## src/rtl/prefetch_queue.sv

```systemverilog
// Instruction prefetch queue: tracks the prefetch pointer, issues code fetches to the
// bus control unit and keeps returned bytes in an 8-byte circular buffer.
module prefetch_queue #(
  parameter int DEPTH = 8
) (
  input  logic                  clk,
  input  logic                  ce_1,
  input  logic                  ce_2,
  input  logic                  reset,
  input  logic                  pfp_set,
  input  logic [15:0]           new_pfp,
  input  logic [15:0]           ipq_head,
  output logic [DEPTH-1:0][7:0] ipq,
  output logic [3:0]            ipq_len,
  output logic                  fetch_req,
  output logic [15:0]           fetch_addr,
  output logic                  fetch_wide,
  input  logic                  fetch_ack,
  input  logic [15:0]           fetch_data,
  output logic                  fault
);

  localparam int IDX_W = $clog2(DEPTH);

  typedef enum logic [1:0] {IDLE, WAIT, DISCARD} state_t;

  state_t           state_q, state_d;
  logic [15:0]      pfp_q, pfp_d;
  logic             fetch_req_q, fetch_req_d;
  logic             fetch_wide_q, fetch_wide_d;
  logic             fault_q, fault_d;
  logic             en;
  logic             wr_en;
  logic [15:0]      diff;
  logic             len_ok;
  logic [IDX_W-1:0] wr_idx, wr_idx_hi;

  assign en        = ce_1 | ce_2;
  assign diff      = pfp_q - ipq_head;
  assign len_ok    = (diff <= 16'd8);
  assign ipq_len   = len_ok ? diff[3:0] : 4'd0;
  assign wr_idx    = pfp_q[IDX_W-1:0];
  assign wr_idx_hi = wr_idx + IDX_W'(1);

  assign fetch_req  = fetch_req_q;
  assign fetch_addr = pfp_q;
  assign fetch_wide = fetch_wide_q;
  assign fault      = fault_q;

  always_comb begin
    state_d      = state_q;
    pfp_d        = pfp_q;
    fetch_req_d  = fetch_req_q;
    fetch_wide_d = fetch_wide_q;
    fault_d      = fault_q;
    wr_en        = 1'b0;
    if (en) begin
      // A flush edge reloads PFP, so the stale length is not treated as an error there.
      if (!len_ok && !pfp_set) begin
        fault_d = 1'b1;
      end
      if (fetch_ack && state_q == IDLE) begin
        fault_d = 1'b1;
      end
      if (pfp_set) begin
        pfp_d = new_pfp;
        case (state_q)
          WAIT: begin
            if (fetch_ack) begin
              state_d     = IDLE;
              fetch_req_d = 1'b0;
            end else begin
              state_d = DISCARD;
            end
          end
          DISCARD: begin
            if (fetch_ack) begin
              state_d     = IDLE;
              fetch_req_d = 1'b0;
            end
          end
          default: state_d = IDLE;
        endcase
      end else begin
        case (state_q)
          IDLE: begin
            if (ipq_len <= 4'd6 && !pfp_q[0]) begin
              state_d      = WAIT;
              fetch_req_d  = 1'b1;
              fetch_wide_d = 1'b1;
            end else if (ipq_len <= 4'd7 && pfp_q[0]) begin
              state_d      = WAIT;
              fetch_req_d  = 1'b1;
              fetch_wide_d = 1'b0;
            end
          end
          WAIT: begin
            if (fetch_ack) begin
              wr_en       = 1'b1;
              pfp_d       = pfp_q + (fetch_wide_q ? 16'd2 : 16'd1);
              state_d     = IDLE;
              fetch_req_d = 1'b0;
            end
          end
          DISCARD: begin
            if (fetch_ack) begin
              state_d     = IDLE;
              fetch_req_d = 1'b0;
            end
          end
          default: state_d = IDLE;
        endcase
      end
    end
  end

  always_ff @(posedge clk) begin
    if (reset) begin
      state_q      <= IDLE;
      pfp_q        <= 16'h0000;
      fetch_req_q  <= 1'b0;
      fetch_wide_q <= 1'b0;
      fault_q      <= 1'b0;
    end else begin
      state_q      <= state_d;
      pfp_q        <= pfp_d;
      fetch_req_q  <= fetch_req_d;
      fetch_wide_q <= fetch_wide_d;
      fault_q      <= fault_d;
    end
  end

  // Byte fetches at odd addresses return their byte on the upper data lane.
  genvar gi;
  generate
    for (gi = 0; gi < DEPTH; gi++) begin : g_lane
      logic [7:0] byte_q, byte_d;

      always_comb begin
        byte_d = byte_q;
        if (wr_en && wr_idx == IDX_W'(gi)) begin
          byte_d = fetch_wide_q ? fetch_data[7:0] : fetch_data[15:8];
        end else if (wr_en && fetch_wide_q && wr_idx_hi == IDX_W'(gi)) begin
          byte_d = fetch_data[15:8];
        end
      end

      always_ff @(posedge clk) begin
        if (reset) begin
          byte_q <= 8'h00;
        end else begin
          byte_q <= byte_d;
        end
      end

      assign ipq[gi] = byte_q;
    end
  endgenerate

endmodule

```

## config.mk

```make
export PLATFORM = ihp-sg13g2
export DESIGN_NAME = prefetch_queue
export DESIGN_NICKNAME = d
export VERILOG_FILES = /design/src/rtl/prefetch_queue.sv
export SDC_FILE = /design/constraint.sdc
export NUM_CORES = 1
export LEC_CHECK = 0
export BUFFER_PORTS_ARGS = -buffer_cell sg13g2_buf_2
export CAP_MARGIN = 20
export CORE_ASPECT_RATIO = 1.5
export CORE_UTILIZATION = 42
export CTS_CLUSTER_DIAMETER = 150
export DETAILED_ROUTE_END_ITERATION = 6
export GPL_TIMING_DRIVEN = 0
export SLEW_MARGIN = 20
export SYNTH_ARGS = -nofsm -noshare
export SYNTH_HDL_FRONTEND = slang
export SYNTH_SLANG_ARGS = --single-unit
```

## constraint.sdc

```tcl
create_clock -name clk -period 6.6 [get_ports clk]
set_clock_uncertainty 0.05 [all_clocks]
set_input_delay 0.99 -clock clk [delete_from_list [all_inputs] [get_ports clk]]
set_output_delay 0.99 -clock clk [all_outputs]
set_load 0.02 [all_outputs]
```

==> impl_metrics.py, run 1 <==
metrics = {
    "flow_run": {
        "cap_violations": 0,
    },
    "critical_path": {
        "critPathCapture": "ipq_len[1]",
        "cp-start-kind": "input port",
        "crit_type": "input port to primary output",
        "critPathArrivalTime_ns": 3.14,
        "reg2reg_from": "fetch_addr[2]",
        "critPathCaptureType": "primary output",
        "r2r-end": "fetch_wide",
        "r2r_cells": 13,
        "startpoint": "ipq_head[0]",
        "worstPathRequired_ns": 5.56,
        "cp_max_fo": 5,
        "r2r_setup_slack_ns": 3.88,
    },
    "finish": {
        "nNetsFinal": 1123,
        "final_common_cell": "nor2_1",
        "antennaDiodeCount": 0,
        "area_growth_pct": 27.9,
        "final_cell_mix": "nor2_1 (156), buf_2 (131), buf_1 (116)",
        "drive_above_1_share": 0.142,
    },
    "power_and_ir_drop": {
        "p_leak_nw": 754,
        "power_switching_share": 0.197,
        "total_power_mw": 1.41,
        "combPwrFrac": 0.110,
        "seqPwrFrac": 0.506,
        "internal_power_mw": 1.13,
        "p_sw_uw": 278,
        "irDropWorstVdd_mv": 1.95,
        "powerDensity_mw_per_mm2": 104,
        "clkPwrFrac": 0.384,
    },
    "timing": {
        "finalSetupViolations": 0,
        "final_max_slew_viol_count": 0,
        "period_share": 0.633,
        "max_freq_ghz": 0.239,
        "tightest_slew_ns": 0.588,
        "min_period_ns": 4.18,
        "drv_fanout": 1,
        "maxSlewHeadroom": 0.766,
        "rsz0062_at_grt": "no",
        "setup_tns_ns": 0,
        "final_hold_viol_count": 0,
    },
    "global_routing": {
        "grt_pass1_wl_mm": 44.3,
        "grt_start_max_net_pins": 17,
        "grt_usage": 0.107,
        "gr-total-overflow": 0,
        "grt_pass1_vias": 6295,
        "antenna_found_initial": 0,
    },
    "clock_tree": {
        "clk_latency_ns": 0.30,
        "cts_tree": "done",
        "root_buffer": "buf_8",
        "clkSlewWorstSetupHoldPaths_ns": 0.03,
        "cts_buffers": 17,
        "cts_htree_levels": 4,
        "post_cts_resized": 0,
        "clockBufferDepth": 2,
        "cts_hold_buf": 0,
        "clock_sinks": 85,
        "cts_setup_buffers": 0,
    },
    "synthesis": {
        "yosys.cell_types.count": 32,
        "syn-instance-count": 787,
        "syn_avg_cell_area_um2": 13.5,
        "dominantRegCellSynth": "dfrbpq_1",
        "yosysWarnings": 1,
        "ys_seq_elements": 85,
        "netlist_area_mm2": 0.0106,
        "yosys-top-cells-area": "dfrbpq_1 (39%), nor2_1 (11%), a21oi_1 (7.0%)",
        "ys_seq_area_frac": 0.393,
        "netlist.area_leader.share": 0.393,
        "yosysTopAreaCell": "dfrbpq_1",
    },
    "die": {
        "io_pins": 141,
        "fp.dieH_um": 230,
        "row_count": 51,
        "die_area_mm2": 0.0378,
        "tap_cells": 0,
        "initial_core_util": 0.426,
        "die_w_um": 165,
        "core_mm2": 0.0249,
    },
    "route": {
        "vias": 6409,
        "drt_iter0_drc": 487,
        "viasPerCell": 5.95,
        "drcViolationCount": 0,
        "wl_per_cell_um": 27.6,
        "first_pass_iters": 5,
        "wl_mm": 29.8,
        "ant_nets": 0,
    },
    "run_status": {
        "outcome": "complete, but fails checks",
        "violations": "fanout limit",
    },
    "placement": {
        "place_congestion": 0.550,
        "io_buffer_count": 129,
        "place_hpwl_mm": 24.1,
    },
    "min_path": {
        "hold_class": "flip-flop to flip-flop",
        "whs_path_depth": 2,
    },
}
[per-stage QoR]
step	worst slack, ns	utilization	cells	hold slack (ns)	instance area (µm²)
floorplan	2.97	-	871	0.292	11200
global placement	2.43	0.497	1000	0.241	12400
detailed placement	2.42	0.512	1050	0.246	12700
CTS	2.40	0.544	1078	0.254	13500
global route	2.20	0.544	1078	0.272	13500
finish	2.42	0.544	1078	0.252	13500
[registers in the layout, indices dropped and copies added, names as in the netlist]
register / count
g_lane.byte_q: 64
fetch_addr: 16
state_q: 2
fault: 1
fetch_req: 1
fetch_wide: 1
[area by class of cell]
type	count	area, µm²
sequential	85	4160
multi-input combinational	598	5710
clock inverter	11	59.9
buffer	69	521
tie	85	617
inverter	34	191
clock buffer	17	749
timing repair buffer	179	1530
fill	1555	11300
[synthesized netlist by cell type (2+ instances only)]
master and n:
nor2_1 156, dfrbpq_1 85, a21oi_1 82, o21ai_1 75, buf_1 66, nand2_1 60
inv_1 33, mux2_1 33, a221oi_1 24, and2_1 21, nand2b_1 21, nor3_1 19
a22oi_1 18, nor2b_1 18, nand3_1 11, nor4_1 10, xor2_1 10, a21o_1 9
xnor2_1 9, nand4_1 6, or2_1 5, and3_1 3, buf_2 2, nand3b_1 2
or3_1 2
[worst min-delay path by stage]
stage	startpoint	endpoint
global route	g_lane[0].byte_q[2]	g_lane[0].byte_q[2]
detailed placement	g_lane[4].byte_q[1]	g_lane[4].byte_q[1]
finish	g_lane[0].byte_q[0]	g_lane[0].byte_q[0]
floorplan	fetch_req	fetch_req
CTS	g_lane[4].byte_q[1]	g_lane[4].byte_q[1]
global placement	g_lane[0].byte_q[6]	g_lane[0].byte_q[6]
[power groups by stage]
stage	sequential, mW	combinational [mW]	clock, mW
after floorplan	0.723	0.0900	0
after global placement	0.719	0.144	0
after detailed placement	0.719	0.152	0
after CTS	0.713	0.153	0.548
after global routing	0.713	0.170	0.569
final	0.713	0.155	0.540
[cell families after synthesis]
family	Yosys count	synth area share
and+or+nand+nor	338	0.260
AOI/OAI and AO/OA	208	0.197
buffers and inverters	103	0.0672
DFF	85	0.393
muxes	33	0.0565
xor gates and xnor gates	19	0.0260
other	1	0.000685
[routing by layer]
metal / GRT usage / up-vias / routed length [µm]
Metal1: - / 3242 / -
Metal2: 0.277 / 2932 / 15400
Metal3: 0.155 / 235 / 12400
Metal4: 0.00896 / 0 / 1900
Metal5: 0 / - / 0
[worst max-delay path: stages]
cell	delay (ns)
buf_2	0.09
nor2b_2	0.11
a221oi_1	0.28
o21ai_1	0.24
a221oi_1	0.19
buf_2	0.15
mux2_1	0.11
nand4_1	0.17
nor4_2	0.14
nand4_1	0.25
a21o_1	0.20
nor2_1	0.10
buf_2	0.12
No activity file was read; power rests on OpenSTA's default activity.
==> run 2, diff against run 1 <==
Settings changed: PLACE_DENSITY set to 0.67.
Clock period 6.6 ns to 3.7 ns, I/O delays scaled along.
==> run 2 against run 1 <==
  * The flow still finishes with violations (fanout limit)
  * Sequential power increased by 78%
  * Combinational power increased by 77%
  * Via count decreased by 0.17%
  * Total power increased by 78%
  * Worst setup slack got worse by 2.1 ns
  * Die area unchanged
  * Clock-buffer cell count unchanged
  * First-iteration DRC count decreased by 22%
  * Global-route usage decreased by 0.16 points
  * Sequential cell count unchanged
  * Critical endpoint is now ipq_len[0]
==> impl_metrics.py, run 2 (synthesized netlist as in run 1, its figures left out) <==
metrics = {
    "run_status": {
        "outcome": "complete, but fails checks",
        "violations": "fanout limit",
    },
    "min_path": {
        "min_to": "g_lane[0].byte_q[4]",
        "whs_path_depth": 2,
        "hold_class": "flip-flop to flip-flop",
        "min-delay-start": "g_lane[0].byte_q[4]",
    },
    "timing": {
        "period_share": 0.914,
        "finalSetupViolations": 0,
        "min_period_ns": 3.38,
        "drv_fanout": 1,
        "max_freq_ghz": 0.296,
        "final_hold_viol_count": 0,
        "final_max_slew_viol_count": 0,
        "hold-worst-slack_ns": 0.249,
        "tightest_slew_ns": 0.565,
        "setup_tns_ns": 0,
        "maxSlewHeadroom": 0.775,
        "rsz0062_at_grt": "no",
    },
    "global_routing": {
        "gr-total-overflow": 0,
        "grt_pass1_wl_mm": 43.5,
        "grt_pass1_vias": 6131,
        "grt_usage": 0.105,
        "antenna_found_initial": 0,
        "grt_start_max_net_pins": 17,
    },
    "flow_run": {
        "cap_violations": 0,
    },
    "clock_tree": {
        "root_buffer": "buf_8",
        "cts_tree": "done",
        "clockBufferDepth": 2,
        "cts_setup_buffers": 0,
        "clock_sinks": 85,
        "cts_htree_levels": 4,
        "cts_hold_buf": 0,
        "cts_buffers": 17,
        "clk_latency_ns": 0.29,
        "post_cts_resized": 0,
        "clkSlewWorstSetupHoldPaths_ns": 0.03,
    },
    "power_and_ir_drop": {
        "powerDensity_mw_per_mm2": 185,
        "irDropWorstVdd_mv": 3.73,
        "p_leak_nw": 761,
    },
    "critical_path": {
        "critPathCaptureType": "primary output",
        "critPathArrivalTime_ns": 2.78,
        "crit_chain": "buf_8 -> buf_1 -> inv_4 -> a221oi_1 -> o21ai_1 -> a221oi_1 -> buf_2 -> mux2_1 -> nand4_1 -> nor4_2 -> nand4_1 -> a21o_1 -> nor2_1 -> buf_2",
        "r2r_setup_slack_ns": 1.02,
        "worstPathRequired_ns": 3.09,
        "crit_buf_inv": 5,
        "startpoint": "fetch_addr[2]",
        "crit_type": "flip-flop to primary output",
        "cp_max_fo": 8,
        "cpMaxStageDelayCell": "a221oi_1",
        "reg2reg_from": "fetch_addr[2]",
        "cpPeakStageDelay_ns": 0.28,
        "cp-start-kind": "flip-flop",
        "r2r_cells": 13,
        "r2r-end": "fetch_wide",
        "crit_family": "compound AO/OA/AOI/OAI gates",
    },
    "die": {
        "tap_cells": 0,
        "die_w_um": 165,
        "io_pins": 141,
        "row_count": 51,
        "fp.dieH_um": 230,
        "initial_core_util": 0.426,
        "die_area_mm2": 0.0378,
        "core_mm2": 0.0249,
    },
    "route": {
        "first_pass_iters": 5,
        "ant_nets": 0,
        "wl_per_cell_um": 27.5,
        "drcViolationCount": 0,
        "drt_iter0_drc": 378,
        "wl_mm": 29.6,
        "vias": 6398,
        "viasPerCell": 5.94,
    },
    "placement": {
        "io_buffer_count": 129,
        "place_congestion": 0.539,
        "numPlacedInstances": 1050,
        "place_hpwl_mm": 24.0,
    },
    "finish": {
        "nNetsFinal": 1123,
        "largest-register": "g_lane.byte_q",
        "antennaDiodeCount": 0,
        "final_cells": 1078,
        "final_cell_mix": "nor2_1 (156), buf_2 (131), buf_1 (116)",
        "largest_reg_flops": 64,
        "area_growth_pct": 27.9,
        "drive_above_1_share": 0.142,
        "final_common_cell": "nor2_1",
    },
}
[run 2: stage by stage]
stage / setup slack (ns) / cell area [µm²] / utilization / power, mW
floorplan: 0.943 / 11200 / - / 1.45
global placement: 0.405 / 12400 / 0.497 / 1.54
detailed placement: 0.412 / 12700 / 0.512 / 1.55
CTS: 0.272 / 13500 / 0.544 / 2.52
global route: 0.0420 / 13500 / 0.544 / 2.58
finish: 0.319 / 13500 / 0.544 / 2.51
[run 2: final cells by class]
type	count	area, µm²
sequential	85	4160
clock buffer	17	749
multi-input combinational	598	5710
buffer	69	521
tie	85	617
fill	1507	11300
inverter	34	191
clock inverter	11	59.9
timing repair buffer	179	1530
[run 2: how the worst max path moves through the flow]
stage	cells after the start	endpoint	slack, ns
after floorplan	11	ipq_len[1]	0.94
after global placement	13	ipq_len[1]	0.41
after detailed placement	13	ipq_len[0]	0.41
after CTS	14	ipq_len[0]	0.27
after global routing	14	ipq_len[0]	0.04
final	14	ipq_len[0]	0.32
[run 2: where the power goes]
part | switching [mW] | internal, mW
clock | 0.306 | 0.655
combinational | 0.180 | 0.0954
sequential | 0.00747 | 1.26
total | 0.494 | 2.02
[run 2: per-layer routing]
metal   vias to the layer above  part of all wire  GRT usage  wire length, µm
Metal1                     3247                 -          -                -
Metal2                     2913              0.50      0.271            15000
Metal3                      236              0.42      0.153            12600
Metal4                        2             0.071     0.0105             2090
Metal5                        -           0.00027          0                8
[run 2: worst register-to-register path: stages (launching register included)]
cell	delay, ns
dfrbpq_1	0.21
buf_8	0.09
buf_1	0.19
inv_4	0.06
a221oi_1	0.28
o21ai_1	0.25
a221oi_1	0.19
buf_2	0.14
mux2_1	0.11
nand4_1	0.16
nor4_2	0.12
nand4_1	0.25
o21ai_1	0.28
a221oi_1	0.14
==> run 3, diff against run 2 <==
Settings changed: CORE_ASPECT_RATIO 1.5 to unset, CTS_BUF_LIST set to sg13g2_buf_16.
==> run 3 against run 2 <==
  * The run still ends with fanout limit unresolved
  * Critical path type unchanged
  * Largest cell class unchanged
  * Critical endpoint is now ipq_len[1]
  * Die area fell by 0.60%
  * Fmax rose by 1.1%
  * Combinational power barely moved
==> impl_metrics.py, run 3 (synthesized netlist as in run 1, its figures left out) <==
metrics = {
    "finish": {
        "final_cell_mix": "nor2_1 (156), buf_2 (131), buf_1 (116)",
        "drive_above_1_share": 0.142,
        "area_growth_pct": 28.1,
        "final_common_cell": "nor2_1",
        "fillCellCount": 1461,
        "largest-register": "g_lane.byte_q",
        "nNetsFinal": 1123,
        "regArea_mm2": 0.00416,
        "multi_input_area_mm2": 0.00571,
        "largest_reg_flops": 64,
        "antennaDiodeCount": 0,
        "final_cells": 1078,
    },
    "clock_tree": {
        "cts_buffers": 17,
        "clkSlewWorstSetupHoldPaths_ns": 0.03,
        "cts_setup_buffers": 0,
        "clock_sinks": 85,
        "root_buffer": "buf_16",
        "cts_htree_levels": 4,
        "cts_hold_buf": 0,
        "post_cts_resized": 0,
        "clk_latency_ns": 0.22,
        "clockBufferDepth": 2,
        "cts_tree": "done",
    },
    "power_and_ir_drop": {
        "p_leak_nw": 742,
        "irDropWorstVdd_mv": 2.45,
        "powerDensity_mw_per_mm2": 187,
        "total_power_mw": 2.53,
    },
    "global_routing": {
        "grt_usage": 0.100,
        "gr-total-overflow": 0,
        "grt_pass1_vias": 6244,
        "grt_start_max_net_pins": 17,
        "antenna_found_initial": 0,
        "grt_pass1_wl_mm": 42.0,
    },
    "timing": {
        "min_period_ns": 3.34,
        "drv_fanout": 1,
        "final_max_slew_viol_count": 0,
        "setup_tns_ns": 0,
        "max_freq_ghz": 0.299,
        "tightest_slew_ns": 0.593,
        "final_hold_viol_count": 0,
        "maxSlewHeadroom": 0.764,
        "period_share": 0.904,
        "finalSetupViolations": 0,
        "setup_ws_ns": 0.355,
        "rsz0062_at_grt": "no",
    },
    "flow_run": {
        "cap_violations": 0,
    },
    "run_status": {
        "outcome": "complete, but fails checks",
        "violations": "fanout limit",
    },
    "route": {
        "wl_metal2_mm": 14.2,
        "route.metal3.wl_mm": 13.0,
        "wl_per_cell_um": 26.5,
        "wl_mm": 28.6,
        "ant_nets": 0,
        "drt_iter0_drc": 393,
        "vias": 6213,
        "viasPerCell": 5.76,
        "drcViolationCount": 0,
        "wl_metal4_mm": 1.33,
        "first_pass_iters": 5,
    },
    "critical_path": {
        "cp_max_fo": 8,
        "r2r_cells": 13,
        "r2r_setup_slack_ns": 1.02,
        "worstPathRequired_ns": 3.09,
        "critPathCaptureType": "primary output",
        "crit_type": "flip-flop to primary output",
        "cp-start-kind": "flip-flop",
        "r2r-end": "fetch_wide",
        "reg2reg_from": "fetch_addr[2]",
        "critPathArrivalTime_ns": 2.74,
    },
    "placement": {
        "place_congestion": 0.508,
        "place_hpwl_mm": 22.6,
        "io_buffer_count": 129,
        "numPlacedInstances": 1050,
        "pre_cts_slack_ns": 0.365,
    },
    "die": {
        "row_count": 41,
        "fp.dieH_um": 194,
        "die_area_mm2": 0.0376,
        "tap_cells": 0,
        "core_mm2": 0.0245,
        "io_pins": 141,
        "initial_core_util": 0.431,
        "die_w_um": 194,
    },
    "min_path": {
        "whs_path_depth": 2,
        "min_to": "g_lane[0].byte_q[6]",
        "min-delay-start": "g_lane[0].byte_q[6]",
        "hold_class": "flip-flop to flip-flop",
    },
}
-- run 3: cell count changes in the layout (fill, tap and decap cells not counted) --
cell	previous run	this run
buf_8	2	1
buf_16	16	17
-- run 3: worst max path at each step --
stage,from,to,slack (ns),cells past startpoint
6_report,fetch_addr[2],ipq_len[1],0.36,14
5_1_grt,fetch_addr[2],ipq_len[1],0.03,14
4_1_cts,fetch_addr[2],ipq_len[1],0.31,14
3_5_place_dp,ipq_head[0],ipq_len[1],0.36,13
3_3_place_gp,ipq_head[0],ipq_len[1],0.38,13
2_1_floorplan,ipq_head[0],ipq_len[1],0.94,11
-- run 3: critical path, stage by stage, from the launching register on --
cell	delay, ns
dfrbpq_1	0.21
buf_8	0.09
buf_1	0.18
inv_4	0.07
a221oi_1	0.29
o21ai_1	0.21
a221oi_1	0.18
buf_2	0.15
mux2_1	0.11
nand4_1	0.16
nor4_2	0.12
nand4_1	0.32
a21o_1	0.21
nor2_1	0.10
buf_2	0.13
-- run 3: metal layers --
metal   track usage  up-vias  share of wire
Metal5            0        -        0.00073
Metal4      0.00296        2          0.046
Metal3        0.165      188           0.46
Metal2        0.240     2778           0.50
Metal1            -     3245              -
-- run 3: stage by stage --
step	utilization	cell area (µm²)	hold slack, ns
3_5_place_dp	0.519	12700	0.246
2_1_floorplan	-	11200	0.292
3_3_place_gp	0.504	12400	0.242
5_1_grt	0.553	13600	0.271
4_1_cts	0.553	13600	0.254
6_report	0.553	13600	0.253
-- run 3: layout make-up --
| class | instances | area share |
|---|---|---|
| flip-flops and latches | 85 | 0.307 |
| multi-input cells | 598 | 0.421 |
| plain buffers | 69 | 0.0384 |
| clock buffers | 17 | 0.0568 |
| tie cells | 85 | 0.0455 |
| clock inverters | 11 | 0.00441 |
| repair buffers | 179 | 0.113 |
| inverters | 34 | 0.0140 |
-- run 3: report_power, final --
part	internal, mW	total [mW]	switching [mW]
registers	1.27	1.27	0.00734
logic	0.0954	0.272	0.177
clock network	0.671	0.987	0.315
total	2.03	2.53	0.499
